### src/rtl/ptw_mem_arbiter_pkg.sv
// Shared constants for the page-table-walker / LSU memory port arbiter:
// FSM state encodings, requester indices and pipeline flush codes.
package ptw_mem_arbiter_pkg;

    localparam logic [1:0] ARB_IDLE  = 2'd0;
    localparam logic [1:0] ARB_BUSY  = 2'd1;
    localparam logic [1:0] ARB_RESP  = 2'd2;
    localparam logic [1:0] ARB_DRAIN = 2'd3;

    localparam int REQ_DMMU = 0;
    localparam int REQ_IMMU = 1;
    localparam int REQ_LSU  = 2;

    // Hazard codes shared with the instruction pipeline.
    localparam logic [3:0] FLUSH_NONE   = 4'h0;
    localparam logic [3:0] FLUSH_ALL    = 4'h1;
    localparam logic [3:0] FLUSH_EXCEPT = 4'h2;

    function automatic logic is_flush(input logic [3:0] hazard);
        return (hazard == FLUSH_ALL) || (hazard == FLUSH_EXCEPT);
    endfunction

endpackage

### src/rtl/ptw_mem_arbiter_pick.sv
// Combinational winner selector: fixed priority with starvation override, or
// round-robin from a pointer when ARB_ROUND_ROBIN_EN is defined.
module ptw_mem_arbiter_pick
    import ptw_mem_arbiter_pkg::*;
#(
    parameter int N_REQ = 3,
`ifdef ARB_ROUND_ROBIN_EN
    parameter int IDX_W = 2
`else
    parameter int STARVE_MAX = 15
`endif
) (
    input  logic [N_REQ-1:0]   req_en,
`ifdef ARB_ROUND_ROBIN_EN
    input  logic [IDX_W-1:0]   rr_ptr,
`else
    input  logic [N_REQ*4-1:0] starve_cnt,
`endif
    output logic [N_REQ-1:0]   grant,
    output logic               valid
);

    logic found;

`ifdef ARB_ROUND_ROBIN_EN
    int idx;

    always_comb begin
        grant = '0;
        found = 1'b0;
        idx   = 0;
        for (int k = 0; k < N_REQ; k++) begin
            idx = int'(rr_ptr) + k;
            if (idx >= N_REQ) idx = idx - N_REQ;
            if (req_en[idx] && !found) begin
                grant[idx] = 1'b1;
                found      = 1'b1;
            end
        end
        valid = |req_en;
    end
`else
    localparam logic [3:0] STARVE_LIM = 4'(STARVE_MAX);

    logic [N_REQ-1:0] starved;

    // A starved requester beats plain priority; lowest index breaks ties.
    always_comb begin
        grant = '0;
        found = 1'b0;
        for (int i = 0; i < N_REQ; i++)
            starved[i] = req_en[i] && (starve_cnt[i*4 +: 4] == STARVE_LIM);
        for (int i = 0; i < N_REQ; i++) begin
            if (starved[i] && !found) begin
                grant[i] = 1'b1;
                found    = 1'b1;
            end
        end
        for (int i = 0; i < N_REQ; i++) begin
            if (req_en[i] && !found) begin
                grant[i] = 1'b1;
                found    = 1'b1;
            end
        end
        valid = |req_en;
    end
`endif

endmodule

### src/rtl/ptw_mem_arbiter.sv
// Single-outstanding arbiter sharing the memory port between D-MMU, I-MMU and
// LSU, with flush draining. ARB_ROUND_ROBIN_EN selects round-robin arbitration.
module ptw_mem_arbiter
    import ptw_mem_arbiter_pkg::*;
#(
    parameter int N_REQ      = 3,
    parameter int ADDR_W     = 32,
    parameter int STARVE_MAX = 15
) (
    input  logic                    clk,
    input  logic                    rst,
    input  logic [3:0]              hazard_signal,
    input  logic [N_REQ-1:0]        req_en,
    input  logic [N_REQ*ADDR_W-1:0] req_addr,
    input  logic [N_REQ-1:0]        req_we,
    input  logic [N_REQ*32-1:0]     req_wdata,
    output logic [N_REQ-1:0]        req_resolved,
    output logic [31:0]             req_word,
    output logic                    mem_req,
    output logic [ADDR_W-1:0]       mem_addr,
    output logic                    mem_we,
    output logic [31:0]             mem_wdata,
    input  logic                    mem_ack,
    input  logic [31:0]             mem_rdata,
    output logic                    arb_busy
);

    localparam int IDX_W = (N_REQ > 1) ? $clog2(N_REQ) : 1;

    logic [1:0]       state_q, state_d;
    logic [IDX_W-1:0] grant_q, win_idx;
    logic [N_REQ-1:0] pick_grant;
    logic             pick_valid, flush, take_grant, resp_fire;

    assign flush      = is_flush(hazard_signal);
    assign take_grant = (state_q == ARB_IDLE) && !flush && pick_valid;
    assign resp_fire  = (state_q == ARB_BUSY) && mem_ack && !flush;

`ifdef ARB_ROUND_ROBIN_EN
    logic [IDX_W-1:0] rr_ptr;

    ptw_mem_arbiter_pick #(.N_REQ(N_REQ), .IDX_W(IDX_W)) u_pick (
        .req_en (req_en),
        .rr_ptr (rr_ptr),
        .grant  (pick_grant),
        .valid  (pick_valid)
    );

    always_ff @(posedge clk) begin
        if (rst)
            rr_ptr <= '0;
        else if (take_grant)
            rr_ptr <= (int'(win_idx) == N_REQ - 1) ? '0 : win_idx + 1'b1;
    end
`else
    localparam logic [3:0] STARVE_LIM = 4'(STARVE_MAX);

    logic [N_REQ*4-1:0] starve_cnt;

    ptw_mem_arbiter_pick #(.N_REQ(N_REQ), .STARVE_MAX(STARVE_MAX)) u_pick (
        .req_en     (req_en),
        .starve_cnt (starve_cnt),
        .grant      (pick_grant),
        .valid      (pick_valid)
    );

    always_ff @(posedge clk) begin
        if (rst) begin
            starve_cnt <= '0;
        end else begin
            for (int i = 0; i < N_REQ; i++) begin
                if (!req_en[i])
                    starve_cnt[i*4 +: 4] <= 4'd0;
                else if (take_grant) begin
                    if (pick_grant[i])
                        starve_cnt[i*4 +: 4] <= 4'd0;
                    else if (starve_cnt[i*4 +: 4] != STARVE_LIM)
                        starve_cnt[i*4 +: 4] <= starve_cnt[i*4 +: 4] + 4'd1;
                end
            end
        end
    end
`endif

    always_comb begin
        win_idx = '0;
        for (int i = 0; i < N_REQ; i++)
            if (pick_grant[i]) win_idx = IDX_W'(i);
    end

    always_comb begin
        state_d = state_q;
        case (state_q)
            ARB_IDLE:  if (take_grant) state_d = ARB_BUSY;
            ARB_BUSY: begin
                if (mem_ack)    state_d = ARB_RESP;
                else if (flush) state_d = ARB_DRAIN;
            end
            ARB_RESP:  state_d = ARB_IDLE;
            ARB_DRAIN: if (mem_ack) state_d = ARB_IDLE;
            default:   state_d = ARB_IDLE;
        endcase
    end

    // Memory-side outputs follow the next state so they are registered yet
    // assert in the first BUSY cycle; latched values hold until the next grant.
    always_ff @(posedge clk) begin
        if (rst) begin
            state_q   <= ARB_IDLE;
            grant_q   <= '0;
            mem_req   <= 1'b0;
            mem_addr  <= '0;
            mem_we    <= 1'b0;
            mem_wdata <= '0;
            arb_busy  <= 1'b0;
        end else begin
            state_q  <= state_d;
            mem_req  <= (state_d == ARB_BUSY) || (state_d == ARB_DRAIN);
            arb_busy <= (state_d != ARB_IDLE);
            if (take_grant) begin
                grant_q   <= win_idx;
                mem_addr  <= req_addr[int'(win_idx)*ADDR_W +: ADDR_W];
                mem_we    <= req_we[win_idx];
                mem_wdata <= req_wdata[int'(win_idx)*32 +: 32];
            end
        end
    end

    always_comb begin
        for (int i = 0; i < N_REQ; i++)
            req_resolved[i] = resp_fire && (grant_q == IDX_W'(i));
        req_word = resp_fire ? mem_rdata : 32'h0;
    end

endmodule
### config.mk
export PLATFORM = ihp-sg13g2
export DESIGN_NAME = ptw_mem_arbiter
export DESIGN_NICKNAME = d
export VERILOG_FILES = /design/src/rtl/ptw_mem_arbiter_pkg.sv /design/src/rtl/ptw_mem_arbiter_pick.sv /design/src/rtl/ptw_mem_arbiter.sv
export SDC_FILE = /design/constraint.sdc
export NUM_CORES = 1
export LEC_CHECK = 0
export BUFFER_PORTS_ARGS = -buffer_cell sg13g2_buf_2
export CAP_MARGIN = 20
export CORE_MARGIN = 20
export CORE_UTILIZATION = 48
export DETAILED_ROUTE_END_ITERATION = 16
export MAX_ROUTING_LAYER = Metal4
export PLACE_DENSITY = 0.83
export SLEW_MARGIN = 20
export SYNTH_ARGS = -nofsm -noshare
export SYNTH_HDL_FRONTEND = slang
export SYNTH_SLANG_ARGS = --single-unit
export TNS_END_PERCENT = 5
### constraint.sdc
create_clock -name clk -period 1.75 [get_ports clk]
set_clock_uncertainty 0.15 [all_clocks]
set_input_delay 0.35 -clock clk [delete_from_list [all_inputs] [get_ports clk]]
set_output_delay 0.35 -clock clk [all_outputs]
set_load 0.02 [all_outputs]
==> out/qor.txt <==
outcome: complete, but fails checks
failing checks: max-fanout violations
Die H: 187.6 um
antenna diode count: 0
share of layout cells above drive strength 1: 31.71%
Synthesis Warnings: 1
final setup vio count: 0
slowest CP cell: and3_2
Post-Synthesis Cells: 768
max-fanout violation count: 1
PD cells: 396.4 nW/um^2
Layout Nets: 1499
global routing Metal4 resource utilization: 0.3909%
Flop pwr share: 46.4%
Core Area: 21170 um^2
Final period util: 96.62%
area delta synth->final: 48.03%
Rows: 38
unrepaired setup endpoints after global routing: true
HPWL Detailed: 28390 um
DR vias/cell: 5.703
CTS tree: done
antenna violations before repair: 0
Slew HR: 91.38%
startpoint types: input pin
FMAX: 591.4 MHz
CP dominant cell by count: buf_2
DRT iter0 DRCs: 468
Avg Synthesized Cell Area: 13.62 um^2
I/O pins: 339
worst setup margin: 0.05908 ns
DRC: 0
GR Util Metal2: 32.03%
final hold viol count: 0
H-Tree Depth: 4
final wirelength: 34230 um
Max IR drop VDD: 13450 uV
Placement Setup Slack: -0.1220 ns
reported max-cap violation count: 0
fin cells: 1274
Unique masters post-synth: 26
drt first pass iters: 5
post-layout util: 73.13%
Initial Util: 49.40%
type of the worst setup path: in2out
Comb pwr share: 20.1%
clock network fraction of design power: 33.5%
Tightest Hold Check Type: in2reg
Fillers: 1038
Crit Path Max Fanout: 8
Max stage delay on crit path: 0.17 ns
GR peak layer: Metal2
Final Critical Period: 1.691 ns
grt Metal3 use: 19.40%
Net Sw Frac: 22.81%
CTS Hold Bufs: 0
Tot Pwr: 0.006135 W
gpl congestion: 0.7979
crit-path cells: buf_2, xor2_1, a21oi_2, and3_2, buf_4, buf_8, and2_1, buf_2
Psw: 0.001400 W
Worst Path Required: 1.25 ns
clock latency on the worst-skew pair: 0.29 ns
Congestion Overflow GR: 0
num tapcells: 0
Post-Syn Area: 10460 um^2
final max-slew violation count: 0
CTS clock-pin slew for the worst setup and hold paths: 0.03 ns
kind of end point of the critical path: output port
Pint: 0.004735 W
critical path data arrival time: 1.19 ns
die width: 187.6 um
Yosys reg bits: 82
Final ANT Viol Nets: 0
wire length per cell: 26.87 um
dpl cells: 1242
first-pass GRT wire length: 50770 um
Total Routing Usage GR: 17.47%
clk sinks: 82
Die ar.: 35190 um^2
vias after detailed routing: 7265
Max clock buf depth: 2
CTS Buf Count: 17
sequential share of the synthesized area: 38.43%
Worst-Margin Slew: 0.2162 ns
vias in the first global route: 7168
clk root buf: buf_8
LEAKAGE: 463.5 nW
largest net degree at the start of global routing: 17
I/O Buffers: 338
-- cell usage in the layout, fill, tap and decap left out, types with 16 or more instances in the layout --
master    count
a21o_1       68
nand2_1      19
o21ai_1     136
dfrbpq_1     82
a22oi_1      68
a21oi_1      19
inv_1        83
and2_1       38
buf_2       365
buf_16       16
tiehi        82
buf_1        96
nor2b_1      67
nor4_1       66
-- layer usage --
layer / part of all wire (%) / vias up / wire length, um
Metal1: - / 3696 / -
Metal2: 52 / 3303 / 17830
Metal3: 43 / 266 / 14860
Metal4: 4.5 / 0 / 1541
Metal5: 0 / - / 0
-- worst max-delay path: cells and delay by family --
kind	cells	cell delay, ns
compound gates	1	0.10
xor+xnor	1	0.12
buf+inv	4	0.36
simple gates	2	0.26
-- timing repair --
action,CTS,global route
setup buffers,0,1
gates resized for setup,2,5
gates cloned,0,0
pin swaps,0,1
endpoints found under the setup margin,6,24
-- state kept, by name, summed over array words and instances, names as in the netlist --
name and flops:
arb_busy 1, grant_q 2, mem_addr 32, mem_wdata 32, mem_we 1, starve_cnt 12
state_q 2
-- cell usage after synthesis --
cell | instances | share of area (%)
nor2b_1 | 67 | 5.8
tiehi | 1 | 0.069
buf_8 | 7 | 1.6
o21ai_1 | 136 | 12
nor4_1 | 66 | 6.9
and2_1 | 38 | 3.3
nand2_1 | 19 | 1.3
or2_1 | 4 | 0.35
nand4_1 | 4 | 0.42
and3_1 | 3 | 0.36
a22oi_1 | 68 | 7.1
a21o_1 | 68 | 8.3
a21oi_1 | 20 | 1.7
nand3_1 | 5 | 0.43
inv_1 | 69 | 3.6
and4_1 | 2 | 0.28
buf_2 | 12 | 1.0
a221oi_1 | 1 | 0.14
nor2_1 | 9 | 0.62
dfrbpq_1 | 82 | 38
buf_1 | 68 | 4.7
nor3_1 | 9 | 0.78
nand3b_1 | 2 | 0.24
nand2b_1 | 6 | 0.52
xor2_1 | 1 | 0.14
or3_1 | 1 | 0.12
-- cells by family (layout without fill, tap and decap cells) --
logic type | after synthesis | in the layout | synth area share, %
other | 1 | 82 | 0.06943
buffers and inverters | 156 | 581 | 10.93
DFF | 82 | 82 | 38.43
xor gates and xnor gates | 1 | 1 | 0.1389
AOI/OAI and AO/OA | 293 | 293 | 29.00
and+or+nand+nor | 235 | 235 | 21.44
-- final timing paths --
kind / from / endpoint / slack [ns] / cells after the start
min: req_wdata[90] / mem_wdata[26]$_SDFFE_PP0P_ / 0.13 / 3
max reg2reg: starve_cnt[8]$_SDFFE_PP0P_ / mem_addr[0]$_SDFFE_PP0P_ / 0.08 / 8
min reg2reg: starve_cnt[3]$_SDFFE_PP0P_ / starve_cnt[3]$_SDFFE_PP0P_ / 0.15 / 2
max: hazard_signal[0] / req_word[8] / 0.06 / 8
-- final cells by class --
type / instances / area, um^2 / share of cell area, %
Multi-Input combinational cell: 529 / 5294 / 34.20
Timing Repair Buffer: 481 / 4371 / 28.24
Sequential cell: 82 / 4017 / 25.95
Inverter: 69 / 375.6 / 2.426
Clock buffer: 17 / 749.3 / 4.841
Clock inverter: 14 / 76.20 / 0.4923
Tie cell: 82 / 595.1 / 3.845
-- per-stage QoR --
stage | hold slack, ns | setup TNS, ns | instance area (um^2)
global route | 0.1181 | -0.06862 | 15480
global placement | 0.1354 | 0 | 14600
floorplan | 0.1185 | 0 | 11040
finish | 0.1343 | 0 | 15480
CTS | 0.1188 | 0 | 15440
detailed placement | 0.1425 | -2.306 | 14610
-- power groups by stage --
stage | registers (W) | clock network, W | logic [W]
floorplan | 0.00295 | 0 | 0.000562
global placement | 0.00286 | 0 | 0.00119
detailed placement | 0.00287 | 0 | 0.00121
CTS | 0.00285 | 0.00207 | 0.00122
global route | 0.00286 | 0.00215 | 0.00133
finish | 0.00285 | 0.00206 | 0.00123
No activity file was read; power rests on OpenSTA's default activity.
